File: config.mk
export PLATFORM = asap7
export DESIGN_NAME = huffman_bit_packer
export DESIGN_NICKNAME = d
export VERILOG_FILES = /design/src/rtl/comp_pkg.sv /design/src/rtl/packer_out_reg.sv /design/src/rtl/huffman_bit_packer.sv
export SDC_FILE = /design/constraint.sdc
export NUM_CORES = 1
export LEC_CHECK = 0
export BUFFER_PORTS_ARGS = -buffer_cell BUFx3_ASAP7_75t_R
export CAP_MARGIN = 15
export CORE_ASPECT_RATIO = 1.5
export CORE_MARGIN = 1
export CORE_UTILIZATION = 65
export CORNER = BC
export DETAILED_ROUTE_END_ITERATION = 6
export PLACE_DENSITY = 0.88
export SKIP_LAST_GASP = 1
export SYNTH_ARGS = -nofsm -noshare
export SYNTH_HDL_FRONTEND = slang
export SYNTH_HIERARCHICAL = 1
export SYNTH_MINIMUM_KEEP_SIZE = 0
export SYNTH_SLANG_ARGS = --single-unit
File: constraint.sdc
# times in ps, capacitances in fF
create_clock -name clock -period 640 [get_ports clock]
set_input_delay 160 -clock clock [delete_from_list [all_inputs] [get_ports clock]]
set_output_delay 160 -clock clock [all_outputs]
set_load 0.5 [all_outputs]
File: src/rtl/comp_pkg.sv
// Shared compression-path definitions: word/count widths, packer state
// encoding, and the code-length clamp used by both compressor and packer.
package comp_pkg;

    localparam int WORD_W = 64;
    localparam int CNT_W  = 8;

    typedef enum logic [1:0] {
        RUN   = 2'd0,
        FLUSH = 2'd1,
        LAST  = 2'd2
    } packer_state_t;

    // Code lengths above one word are treated as a full word.
    function automatic logic [6:0] clamp_len(input logic [CNT_W-1:0] bits);
        if (bits > CNT_W'(64)) begin
            return 7'd64;
        end else begin
            return bits[6:0];
        end
    endfunction

    // Mask with the low n bits set (n = 0..64).
    function automatic logic [WORD_W-1:0] low_mask(input logic [6:0] n);
        if (n >= 7'd64) begin
            return {WORD_W{1'b1}};
        end else begin
            return ~({WORD_W{1'b1}} << n);
        end
    endfunction

endpackage

File: src/rtl/packer_out_reg.sv
// Single-entry valid/ready holding register for packed output words.
// The fields stay frozen while a word waits for the downstream stage.
module packer_out_reg
    import comp_pkg::*;
(
    input  logic              clock,
    input  logic              reset,
    input  logic              load,
    input  logic [WORD_W-1:0] load_data,
    input  logic [6:0]        load_bits,
    input  logic              load_last,
    input  logic              out_ready,
    output logic              out_valid,
    output logic [WORD_W-1:0] out_data,
    output logic [6:0]        out_bits,
    output logic              out_last
);

    logic              valid_r;
    logic [WORD_W-1:0] data_r;
    logic [6:0]        bits_r;
    logic              last_r;

    // Capture a new word when loaded, drop valid on handshake, otherwise hold.
    always_ff @(posedge clock or posedge reset) begin
        if (reset) begin
            valid_r <= 1'b0;
            data_r  <= {WORD_W{1'b0}};
            bits_r  <= 7'd0;
            last_r  <= 1'b0;
        end else if (load) begin
            valid_r <= 1'b1;
            data_r  <= load_data;
            bits_r  <= load_bits;
            last_r  <= load_last;
        end else if (out_ready) begin
            valid_r <= 1'b0;
        end else begin
            valid_r <= valid_r;
        end
    end

    assign out_valid = valid_r;
    assign out_data  = data_r;
    assign out_bits  = bits_r;
    assign out_last  = last_r;

endmodule

File: src/rtl/huffman_bit_packer.sv
// Packs right-aligned variable-length Huffman codes LSB-first into 64-bit
// words. A flush drains full words and then emits a zero-padded last word
// tagged out_last. Optional statistics counters are enabled by defining
// PACKER_STATS_EN; without it stat_bits/stat_words read as zero.
module huffman_bit_packer
    import comp_pkg::*;
#(
    parameter int STAT_W = 32
) (
    input  logic              clock,
    input  logic              reset,
    input  logic              in_valid,
    output logic              in_ready,
    input  logic [WORD_W-1:0] in_code,
    input  logic [CNT_W-1:0]  in_bits,
    input  logic              flush,
    output logic              out_valid,
    input  logic              out_ready,
    output logic [WORD_W-1:0] out_data,
    output logic [6:0]        out_bits,
    output logic              out_last,
    output logic [STAT_W-1:0] stat_bits,
    output logic [STAT_W-1:0] stat_words
);

    logic [2*WORD_W-1:0] acc_r;
    logic [7:0]          fill_r;
    packer_state_t       state_r;

    logic [6:0]          n_s;
    logic [WORD_W-1:0]   code_s;
    logic                in_ready_s;
    logic                accept_s;
    logic                free_s;
    logic                emit_full_s;
    logic                emit_last_s;
    logic                load_s;
    logic [WORD_W-1:0]   load_data_s;
    logic [6:0]          load_bits_s;
    logic                load_last_s;
    logic [2*WORD_W-1:0] acc_base_s;
    logic [7:0]          fill_base_s;
    logic [2*WORD_W-1:0] acc_next_s;
    logic [7:0]          fill_next_s;

    assign n_s         = clamp_len(in_bits);
    assign code_s      = in_code & low_mask(n_s);
    // Holding at most 64 bits before accepting keeps fill within 128.
    assign in_ready_s  = (state_r == RUN) && (fill_r <= 8'd64);
    assign accept_s    = in_valid && in_ready_s;
    assign free_s      = !out_valid || out_ready;
    assign emit_full_s = free_s && (fill_r >= 8'd64) && (state_r != LAST);
    assign emit_last_s = free_s && (state_r == LAST);
    assign load_s      = emit_full_s || emit_last_s;
    assign in_ready    = in_ready_s;

    // Select the word handed to the output register: full word or padded tail.
    always_comb begin
        load_data_s = {WORD_W{1'b0}};
        load_bits_s = 7'd0;
        load_last_s = 1'b0;
        if (emit_full_s) begin
            load_data_s = acc_r[WORD_W-1:0];
            load_bits_s = 7'd64;
            load_last_s = 1'b0;
        end else if (emit_last_s) begin
            load_data_s = acc_r[WORD_W-1:0] & low_mask(fill_r[6:0]);
            load_bits_s = fill_r[6:0];
            load_last_s = 1'b1;
        end else begin
            load_data_s = {WORD_W{1'b0}};
            load_bits_s = 7'd0;
            load_last_s = 1'b0;
        end
    end

    // Next accumulator: retire an emitted word first, then merge an accepted code above the remaining fill.
    always_comb begin
        acc_base_s  = acc_r;
        fill_base_s = fill_r;
        acc_next_s  = acc_r;
        fill_next_s = fill_r;
        if (emit_full_s) begin
            acc_base_s  = {{WORD_W{1'b0}}, acc_r[2*WORD_W-1:WORD_W]};
            fill_base_s = fill_r - 8'd64;
        end else begin
            acc_base_s  = acc_r;
            fill_base_s = fill_r;
        end
        if (emit_last_s) begin
            acc_next_s  = {(2*WORD_W){1'b0}};
            fill_next_s = 8'd0;
        end else if (accept_s) begin
            acc_next_s  = acc_base_s | ({{WORD_W{1'b0}}, code_s} << fill_base_s);
            fill_next_s = fill_base_s + {1'b0, n_s};
        end else begin
            acc_next_s  = acc_base_s;
            fill_next_s = fill_base_s;
        end
    end

    // Accumulator, fill level and RUN/FLUSH/LAST sequencing.
    always_ff @(posedge clock or posedge reset) begin
        if (reset) begin
            acc_r   <= {(2*WORD_W){1'b0}};
            fill_r  <= 8'd0;
            state_r <= RUN;
        end else begin
            acc_r  <= acc_next_s;
            fill_r <= fill_next_s;
            case (state_r)
                RUN: begin
                    if (flush) begin
                        state_r <= FLUSH;
                    end else begin
                        state_r <= RUN;
                    end
                end
                FLUSH: begin
                    if (fill_r < 8'd64) begin
                        state_r <= LAST;
                    end else begin
                        state_r <= FLUSH;
                    end
                end
                LAST: begin
                    if (free_s) begin
                        state_r <= RUN;
                    end else begin
                        state_r <= LAST;
                    end
                end
                default: begin
                    state_r <= RUN;
                end
            endcase
        end
    end

    packer_out_reg u_out_reg (
        .clock     (clock),
        .reset     (reset),
        .load      (load_s),
        .load_data (load_data_s),
        .load_bits (load_bits_s),
        .load_last (load_last_s),
        .out_ready (out_ready),
        .out_valid (out_valid),
        .out_data  (out_data),
        .out_bits  (out_bits),
        .out_last  (out_last)
    );

`ifdef PACKER_STATS_EN
    logic [STAT_W-1:0] stat_bits_r;
    logic [STAT_W-1:0] stat_words_r;

    // Free-running wrap-around counters of accepted bits and delivered words.
    always_ff @(posedge clock or posedge reset) begin
        if (reset) begin
            stat_bits_r  <= {STAT_W{1'b0}};
            stat_words_r <= {STAT_W{1'b0}};
        end else begin
            if (accept_s) begin
                stat_bits_r <= stat_bits_r + STAT_W'(n_s);
            end else begin
                stat_bits_r <= stat_bits_r;
            end
            if (out_valid && out_ready) begin
                stat_words_r <= stat_words_r + {{(STAT_W-1){1'b0}}, 1'b1};
            end else begin
                stat_words_r <= stat_words_r;
            end
        end
    end

    assign stat_bits  = stat_bits_r;
    assign stat_words = stat_words_r;
`else
    assign stat_bits  = {STAT_W{1'b0}};
    assign stat_words = {STAT_W{1'b0}};
`endif

endmodule

==> out/metrics.cfg, run 1 <==
[run_status]
status=finished clean

[synth]
synth_most_common_cell=BUFx2
ys_seq_area_frac=0.2684
synth.top_cell.area_share=0.2684
yosys.area.top_type=DFFASRHQNx1
netlist_top_cells_area=DFFASRHQNx1 27%, BUFx2 6.6%, OA21x2 6.3%
synth_common_cells=270 x BUFx2, 211 x DFFASRHQNx1, 183 x NAND2x1, 183 x OA21x2, 179 x INVx1
synthArstFlopShare=1.000
synth_cells=2363
ys_ff_latch=211
ys_types=47
ys.warnings.count=33
avgSynthCellArea_um2=0.1261
netlist_area_um2=298.0
ys.flop_type=DFFASRHQNx1

[sta]
layout_min_cycle_time_ps=457.0
fin_skew_ps=7.127
setup_tns_ps=0
hold_ws_ps=39.07
setup_viol=0
slew_violations=0
rsz0062_at_grt=no
timing.final.crit_share=0.7141
tightest_slew_ps=288.7
timing.slew.headroom=0.09768
fmax_mhz=2188
hold_violations=0

[floorplan]
die_y_um=28.22
boundaryPins=215
start_util=0.6591
fp-row-count=96
die_w_um=19.48
core_area_um2=452.1
dieArea_um2=549.8

[global_routing]
grtUsagem2=0.3725
grt_usage=0.1932
grt_start_max_net_pins=96
grtUsagem4=0.04486
grt_overflow_total=0
m3_usage=0.4090
grt_pass1_vias=22725
grt-busiest-layer=M3
grt_pass1_wl_um=13320

[drt]
wire_per_inst_um=3.367
drcViolationCount=0
drt-total-wl_um=9203
ant_nets=0
num_vias=26248
drt-initial-drc-count=1208
vias_per_cell=9.604
first_pass_iters=6

[clock_network]
postCtsSetupBuffers=0
clock-sinks=211
clock_path_buffers=3
post_cts_resized=0
root_buffer=BUFx8
clk_pin_slew_ps=20
hold_buffers=0
cts_made_buffers=11
tritoncts=done
htree_num_levels=1
insertion_delay_ps=63

[setup_path]
path_max_fanout=78
path_cells=BUFx3, INVx1, AOI22x1, NAND2x2, AND2x2, INVx1, INVx5, BUFx3, NAND2x1, OA21x2
path_buf_inv=5
crit_path_end_kind=flip-flop
critPathSlowestCell=INVx5
required_ps=683
path_class=in2reg
worstSetupStartpointType=input pin
cpPeakStageDelay_ps=54
arrival_ps=500
cp_top_family=buffers and inverters

[placed_design]
io_buffers=150
dpl.hpwl_um=7024
gp_congestion=0.6841

[finish]
fin_nets=2619
syn_to_final_growth_pct=5.128
multi_input_area_um2=187.5
seq_area_um2=79.99
fillerInstances=2373
n_antenna_cell=0
drive_above_1_share=0.3514

[worst_hold_path]
hp-class=reg2reg

[power]
max-vdd-ir-drop_mv=5.163
powerDensity_nw_per_um2=15340
p_leak_nw=165.5

[flow_run]
maxCapViolCount=0

stage by stage:
step	total power (W)	area, um^2	worst slack, ps	utilization	instances
floorplan	0.003855	309.9	198.4	-	2635
global placement	0.004334	309.2	148.3	0.6840	2717
detailed placement	0.004376	309.2	141.8	0.6840	2717
CTS	0.004700	313.3	202.3	0.6929	2733
global route	0.004874	313.3	181.4	0.6929	2733
finish	0.004805	313.3	183.0	0.6929	2733
cell type report:
class                      count  share of cell area
multi-input combinational   1678              0.5985
clock buffer                  13             0.01098
inverter                     180             0.02560
tap                          192             0.01787
tie                          275             0.03840
timing repair buffer         181             0.05148
sequential                   211              0.2553
clock inverter                 3            0.001862
worst reg2reg max path: cells and delay by family, from the launching register on:
family                 cells  stage delay [ps]
and+or+nand+nor            5              134
AOI/OAI and AO/OA          2               51
buffers and inverters      3              207
DFF                        1               43
path summary, 6_finish.rpt:
check	cells past startpoint	endpoint	from	slack [ps]
worst min-delay path	1	u_out_reg/out_valid	u_out_reg/out_valid	39
worst max-delay path	10	u_out_reg/out_data[0]	out_ready	183
worst min register to register	1	u_out_reg/out_valid	u_out_reg/out_valid	39
worst max register to register	10	acc_r[107]	fill_r[0]	190
min in group asynchronous	2	u_out_reg/out_valid	reset	123
max in group asynchronous	3	acc_r[117]	reset	383
where the power goes:
| part | leakage, nW | internal [W] | total (W) | switching (W) |
|---|---|---|---|---|
| clock network | 3.74 | 0.000156 | 0.000330 | 0.000174 |
| registers | 23.5 | 0.000803 | 0.000994 | 0.000192 |
| logic | 138 | 0.00160 | 0.00348 | 0.00188 |
| total | 165 | 0.00256 | 0.00481 | 0.00225 |
layer usage:
layer,up-vias,part of all wire,wire length (um)
M1,8839,-,-
M2,13443,0.24,2241
M3,3430,0.49,4513
M4,510,0.16,1504
M5,18,0.098,905
M6,8,0.0012,11
M7,-,0.0029,27
cells by family (layout without fill, tap and decap cells):
family | count (synthesis) | in the layout | share of synthesized area
AO/OA/AOI/OAI | 929 | 929 | 0.4007
XOR/XNOR | 1 | 1 | 0.0005382
adder cells (fa/ha/maj) | 6 | 6 | 0.003621
buffers and inverters | 471 | 377 | 0.1022
flip-flops | 211 | 211 | 0.2684
other | 3 | 275 | 0.0004404
AND/OR/NAND/NOR | 742 | 742 | 0.2241
flip-flops by register name, summed over array words and instances, names as in the netlist:
name and count:
fill_r 8, state_r 2, u_out_reg/out_bits 7, u_out_reg/out_last 1, acc_r 128, u_out_reg/out_data 64, u_out_reg/out_valid 1
layout by cell type, fill, tap and decap left out, types with 96 or more instances in the layout:
cell type    count
NAND2x1        182
OA211x2        132
AND2x2         176
BUFx3          176
INVx1          174
TIEHIx1        211
AO21x1         132
OA21x2         183
AND3x1         119
AO221x1         96
DFFASRHQNx1    211
AO32x1          99
No activity file was read; power rests on OpenSTA's default activity.
==> inputs of run 2 (changes only) <==
--- a/config.mk
+++ b/config.mk
@@ -5,14 +5,15 @@
 export SDC_FILE = /design/constraint.sdc
 export NUM_CORES = 1
 export LEC_CHECK = 0
+export ABC_AREA = 1
 export BUFFER_PORTS_ARGS = -buffer_cell BUFx3_ASAP7_75t_R
 export CAP_MARGIN = 15
 export CORE_ASPECT_RATIO = 1.5
 export CORE_MARGIN = 1
-export CORE_UTILIZATION = 65
+export CORE_UTILIZATION = 62
 export CORNER = BC
 export DETAILED_ROUTE_END_ITERATION = 6
-export PLACE_DENSITY = 0.88
+export PLACE_DENSITY = 0.84
 export SKIP_LAST_GASP = 1
 export SYNTH_ARGS = -nofsm -noshare
 export SYNTH_HDL_FRONTEND = slang
==> constraint.sdc (replaced) <==
# times in ps, capacitances in fF
create_clock -name clock -period 480 [get_ports clock]
set_input_delay 120 -clock clock [delete_from_list [all_inputs] [get_ports clock]]
set_output_delay 120 -clock clock [all_outputs]
set_load 0.5 [all_outputs]
==> run 2 against run 1 <==
Net effect:
- the flow now finishes with violations (max-slew violations)
- sequential cell count is the same
- total power grew 27%
- register-to-register slack lost 86 ps
- critical endpoint is now acc_r[60]
- first-iteration DRC count shrank 52%
- final cell count grew 8.6%
- sequential share of layout area shrank 1.3 points
- utilization shrank 2.7 points
- critical path type unchanged
- global-route usage shrank 2.2 points
- cell area grew 5.5%
- clock power grew 47%
- setup slack lost 100 ps
- synthesized cell count grew 6.1%
==> out/metrics.cfg, run 2 <==
[clock_network]
insertion_delay_ps=66  ; +4 ps
cts_made_buffers=12  ; +1
htree_num_levels=1  ; unchanged
clock-sinks=211  ; unchanged
post_cts_resized=0  ; unchanged
hold_buffers=0  ; unchanged
clock_path_buffers=3  ; unchanged
root_buffer=BUFx8
clk_pin_slew_ps=15  ; -5 ps
tritoncts=done
postCtsSetupBuffers=0  ; unchanged

[finish]
largest_register_ff_count=128  ; unchanged
final_cell_mix=443 x AOI21x1, 404 x OAI21x1, 276 x NAND2x1, 220 x INVx1
drive_above_1_share=0.1532  ; -0.1982
seq_area_um2=79.99  ; unchanged
syn_to_final_growth_pct=6.766
multi_input_area_um2=197.1  ; +5.1%
layout_commonest_cell=AOI21x1
top_register=acc_r
fillerInstances=2653  ; +12%
fin_nets=2842  ; +8.5%
finish.utilization=0.6662  ; -0.02667
n_antenna_cell=0  ; unchanged

[worst_hold_path]
worstHoldEndpoint=u_out_reg/out_data[49]
hp-class=reg2reg
worstHoldStart=u_out_reg/out_data[49]
holdPathStages=1  ; unchanged

[synth]
synthAdderAreaFrac=0.003908  ; +0.0002870
ys_ff_latch=211  ; unchanged
synth_cells=2508  ; +6.1%
synth-simple-area-share=0.2382  ; +0.01419
ys_types=43  ; -8.5%
ys.flop_type=DFFASRHQNx1
synth_xor_area_frac=0.002072  ; +0.001533
netlist_top_cells_area=DFFASRHQNx1 26%, AOI21x1 17%, OAI21x1 15%
netlist_area_um2=309.7  ; +3.9%
avgSynthCellArea_um2=0.1235  ; -2.1%
synth.top_cell.area_share=0.2583  ; -0.01014
yosys.area.top_type=DFFASRHQNx1
synth-compound-area-share=0.3920  ; -0.008776
synthArstFlopShare=1.000  ; unchanged
synth_comb_area_leader=compound AO/OA/AOI/OAI gates
synth_most_common_cell=AOI21x1
ys.warnings.count=33  ; unchanged
ys_seq_area_frac=0.2583  ; -0.01014
synth_common_cells=443 x AOI21x1, 404 x OAI21x1, 276 x NAND2x1, 230 x INVx1, 211 x DFFASRHQNx1

[sta]
timing.final.crit_share=0.8295
layout_min_cycle_time_ps=398.2
tightest_slew_ps=349.4  ; +60.71 ps
hold_ws_ps=38.77  ; -0.2947 ps
fin_skew_ps=9.222  ; +2.094 ps
hold_violations=0  ; unchanged
rsz0062_at_grt=no
slew_violations=28  ; +28
setup_tns_ps=0  ; unchanged
fmax_mhz=2512
timing.slew.headroom=-0.09203  ; -0.1897
setup_viol=0  ; unchanged

[setup_path]
worstSetupStartpointType=input pin
arrival_ps=446  ; -55 ps
reg2reg_depth=12  ; +2
path_max_fanout=9  ; -88%
path_class=in2reg
required_ps=528  ; -156 ps
rr_endpoint=acc_r[126]
r2r_start=u_out_reg/out_valid
crit_path_end_kind=flip-flop
r2r_slack_ps=105  ; -86 ps

[placed_design]
io_buffers=150  ; unchanged
gp_congestion=0.6985  ; +2.1%
dpl.hpwl_um=6911  ; -1.6%

[drt]
drt-initial-drc-count=585  ; -52%
ant_nets=0  ; unchanged
wire_per_inst_um=2.856  ; -15%
num_vias=24293  ; -7.4%
vias_per_cell=8.182  ; -15%
drt-total-wl_um=8478  ; -7.9%
first_pass_iters=6  ; unchanged
drcViolationCount=0  ; unchanged

[global_routing]
grt_pass1_wl_um=12740  ; -4.3%
grt_usage=0.1713  ; -0.02186
grt_overflow_total=0  ; unchanged
grt_start_max_net_pins=88  ; -8.3%
grt_pass1_vias=21761  ; -4.2%

[power]
max-vdd-ir-drop_mv=5.856  ; +13%
powerDensity_nw_per_um2=18530  ; +21%
p_leak_nw=171.2  ; +3.5%

[floorplan]
start_util=0.6240  ; -0.03509
dieArea_um2=594.7  ; +8.2%
die_w_um=20.25  ; +3.9%
die_y_um=29.37  ; +4.1%
fp-row-count=101  ; +5.2%
core_area_um2=496.3  ; +9.8%
boundaryPins=215  ; unchanged

[run_status]
status=complete, but fails checks
failed_checks=max-slew violations

[flow_run]
maxCapViolCount=0  ; unchanged

## run 2: cell types whose count changed after synthesis, sizes merged, moves of 92 or more
cell / delta
AOI21: +422
OAI21: +387
OA21: -165
AND2: -118
NAND2: +105
OA211: -100
AO221: -96
AO32: -92
## run 2: critical path, stage by stage
cell     delay (ps)
BUFx3            13
NOR2x1           32
INVx2            31
OAI21x1          20
BUFx3            27
NAND2x2          25
AOI21x1          22
NAND3x1          22
AOI21x1          18
OAI21x1          20
AOI21x1          19
OAI21x1          25
AOI21x1          19
OAI21x1          17
AOI21x1           9
## run 2: worst max-delay path by stage
stage,from,end,slack (ps),depth (start not counted)
5_1_grt,in_bits[7],acc_r[57],77,15
6_report,in_bits[7],acc_r[60],82,15
4_1_cts,in_bits[7],acc_r[60],96,15
2_1_floorplan,in_bits[3],fill_r[7],72,14
3_3_place_gp,in_bits[7],acc_r[86],39,17
3_5_place_dp,in_bits[7],acc_r[57],33,15
## run 2: layer usage
layer  routed length (um)  up-vias  GRT usage  part of all wire
M1                      -     8694          -                 -
M2                   2352    13058     0.3510              0.28
M3                   4292     2245     0.3584              0.51
M4                   1145      280    0.04357              0.14
M5                    647       10    0.08296             0.076
M6                     10        6          0            0.0012
M7                     30        -   0.005070            0.0035
## run 2: through the flow
| stage | instances | cell area [um^2] | power, W | setup WS [ps] |
|---|---|---|---|---|
| floorplan | 2780 | 321.6 | 0.004972 | 72.14 |
| global placement | 2949 | 325.9 | 0.005494 | 38.57 |
| detailed placement | 2949 | 325.9 | 0.005546 | 33.08 |
| CTS | 2969 | 330.6 | 0.006019 | 95.60 |
| global route | 2969 | 330.6 | 0.006271 | 77.38 |
| finish | 2969 | 330.6 | 0.006126 | 81.83 |
## run 2: cells by family after synthesis
group | Yosys count
fa+ha+maj | 7
simple gates | 739
xor+xnor | 4
buf+inv | 493
other cells | 3
flops | 211
compound gates | 1051
## run 2: final cells by class
class	count	area share
clock inverter	6	0.002381
multi-input combinational	1801	0.5960
timing repair buffer	220	0.06068
inverter	240	0.03294
tie	275	0.03638
tap	202	0.01782
sequential	211	0.2419
clock buffer	14	0.01182
## run 2: power breakdown
group	total, W	internal (W)	switching, W
Sequential	0.00111	0.000924	0.000190
Clock	0.000484	0.000237	0.000247
Combinational	0.00453	0.00156	0.00297
==> inputs of run 3 (changes only) <==
--- a/config.mk
+++ b/config.mk
@@ -10,10 +10,10 @@
 export CAP_MARGIN = 15
 export CORE_ASPECT_RATIO = 1.5
 export CORE_MARGIN = 1
-export CORE_UTILIZATION = 62
+export CORE_UTILIZATION = 56
 export CORNER = BC
 export DETAILED_ROUTE_END_ITERATION = 6
-export PLACE_DENSITY = 0.84
+export PLACE_DENSITY = 0.8
 export SKIP_LAST_GASP = 1
 export SYNTH_ARGS = -nofsm -noshare
 export SYNTH_HDL_FRONTEND = slang
==> constraint.sdc (replaced) <==
# times in ps, capacitances in fF
create_clock -name clock -period 330 [get_ports clock]
set_input_delay 82.5 -clock clock [delete_from_list [all_inputs] [get_ports clock]]
set_output_delay 82.5 -clock clock [all_outputs]
set_load 0.5 [all_outputs]
==> run 3 against run 2 <==
Net effect:
- the run ends with negative setup slack unresolved
- total power rose by 48%
- sequential cell count did not move
- clock power rose by 40%
- global-route usage fell by 1.6 points
- first-iteration DRC count fell by 11%
- sequential share of layout area fell by 1.1 points
- sequential power rose by 45%
- non-clock buffer count rose by 148
- critical path type is now reg2reg
- largest cell class unchanged
- highest routed layer unchanged
==> out/metrics.cfg, run 3 (synthesis gave the netlist of run 2 again) <==
[clock_network]
clock-sinks=211  ; unchanged
tritoncts=done
cts_made_buffers=12  ; unchanged
postCtsSetupBuffers=0  ; unchanged
post_cts_resized=0  ; unchanged
hold_buffers=0  ; unchanged
clk_pin_slew_ps=14  ; about the same
root_buffer=BUFx8
insertion_delay_ps=62  ; -4 ps
clock_path_buffers=3  ; unchanged
htree_num_levels=1  ; unchanged

[finish]
final_cell_mix=443 x AOI21x1, 404 x OAI21x1, 321 x BUFx3, 275 x NAND2x1, 219 x INVx1
top_register=acc_r
fillerInstances=2894  ; +9.1%
n_antenna_cell=0  ; unchanged
largest_register_ff_count=128  ; unchanged
layout_commonest_cell=AOI21x1
fin_nets=2990  ; +5.2%
final_cell_count_no_fill=3127  ; +5.3%
syn_to_final_growth_pct=11.75
drive_above_1_share=0.1973  ; +0.04402

[sta]
fin_skew_ps=6.606  ; -2.616 ps
timing.slew.headroom=0.2424  ; +0.3344
hold_violations=0  ; unchanged
worst_slack_ps=-25.59  ; -107.4 ps
setup_tns_ps=-356.4  ; -356.4 ps
timing.final.crit_share=1.078
setup_viol=34  ; +34
slew_violations=0  ; -100%
layout_min_cycle_time_ps=355.6
fmax_mhz=2812
rsz0062_at_grt=no
tightest_slew_ps=242.4  ; -107.0 ps

[floorplan]
fp-row-count=106  ; +5.0%
boundaryPins=215  ; unchanged
die_w_um=21.20  ; +4.7%
dieArea_um2=653.0  ; +9.8%
die_y_um=30.80  ; +4.9%
core_area_um2=548.6  ; +11%
start_util=0.5644  ; -0.05958

[power]
powerDensity_nw_per_um2=26200  ; +41%
max-vdd-ir-drop_mv=9.534  ; +63%
p_leak_nw=187.4  ; +9.4%

[drt]
drt-total-wl_um=8507  ; +0.34%
first_pass_iters=4  ; -2
drt-initial-drc-count=521  ; -11%
num_vias=24780  ; +2.0%
ant_nets=0  ; unchanged
vias_per_cell=7.925  ; -3.1%
drcViolationCount=0  ; unchanged
wire_per_inst_um=2.720  ; -4.7%

[setup_path]
path_buf_inv=1  ; -2
r2r_start=fill_r[1]
critPathSlowestCell=NAND3x1
crit_top_cell=AOI21x1
cp_top_family=simple AND/OR/NAND/NOR gates
path_class=reg2reg
worstSetupStartpointType=flip-flop
path_cells=BUFx24, NAND3x1, AOI21x1, AOI21x1, AOI21x1, NAND2x1, NAND2x1, AOI22x1, AOI21x1
arrival_ps=410  ; -36 ps
cp-startpoint=fill_r[1]
cpPeakStageDelay_ps=65  ; +33 ps
crit_path_end_kind=flip-flop
required_ps=384  ; -144 ps
path_max_fanout=63  ; +54

[worst_hold_path]
hp-class=in2async

[run_status]
failed_checks=negative setup slack
status=complete, but fails checks

[placed_design]
io_buffers=150  ; unchanged
pre_cts_ws_ps=-29.57  ; -62.65 ps
dp_cells=3107  ; +5.4%
dpl.hpwl_um=7120  ; +3.0%
gp_congestion=0.7076  ; +1.3%

[global_routing]
grt_overflow_total=0  ; unchanged
grt_usage=0.1551  ; -0.01622
grt_start_max_net_pins=71  ; -19%
grt_pass1_wl_um=12860  ; +0.87%
grt_pass1_vias=22365  ; +2.8%

[flow_run]
maxCapViolCount=0  ; unchanged

-- run 3: cell count changes in the layout (fill, tap and decap cells not counted), sizes merged --
cell and delta:
INV -3, BUF +151
-- run 3: final cells by class --
type | instances | area, um^2 | area share
clock inverter | 3 | 0.4957 | 0.001433
sequential | 211 | 79.99 | 0.2311
tap | 212 | 6.182 | 0.01786
inverter | 240 | 10.92 | 0.03156
timing repair buffer | 368 | 35.23 | 0.1018
clock buffer | 17 | 4.024 | 0.01163
tie | 275 | 12.03 | 0.03476
multi-input combinational | 1801 | 197.2 | 0.5698
-- run 3: path summary, 6_finish.rpt --
check / slack (ps) / cells past startpoint / endpoint
max in group asynchronous: 199 / 3 / acc_r[33]
hold reg to reg: 39 / 1 / acc_r[127]
min in group clock: 27 / 2 / u_out_reg/out_valid
setup reg to reg: -26 / 9 / acc_r[109]
hold / removal: 26 / 2 / acc_r[29]
setup / recovery: -26 / 9 / acc_r[109]
-- run 3: metal layers --
layer	wire, um	up-vias	track usage
M5	652	10	0.07433
M2	2530	13371	0.3280
M7	24	-	0.003723
M3	4253	2134	0.3209
M1	-	8989	-
M6	4	4	0
M4	1042	272	0.03282
-- run 3: worst register-to-register path: stages, from the launching register on --
cell and delay [ps]:
DFFASRHQNx1 59, BUFx24 31, NAND3x1 142, AOI21x1 19, AOI21x1 18, AOI21x1 14, NAND2x1 25, NAND2x1 16
AOI22x1 15, AOI21x1 9
-- run 3: per-stage QoR --
stage / hold WS [ps] / utilization / power, W / cell area [um^2]
floorplan: 36.57 / - / 0.007232 / 321.7
global placement: 37.64 / 0.6224 / 0.008195 / 341.5
detailed placement: 37.98 / 0.6224 / 0.008274 / 341.5
CTS: 25.37 / 0.6306 / 0.008943 / 346.0
global route: 24.27 / 0.6307 / 0.009291 / 346.0
finish: 26.27 / 0.6307 / 0.009066 / 346.0
-- run 3: power breakdown --
part | switching, W | internal [W]
combinational | 0.00436 | 0.00242
sequential | 0.000262 | 0.00134
clock | 0.000338 | 0.000339
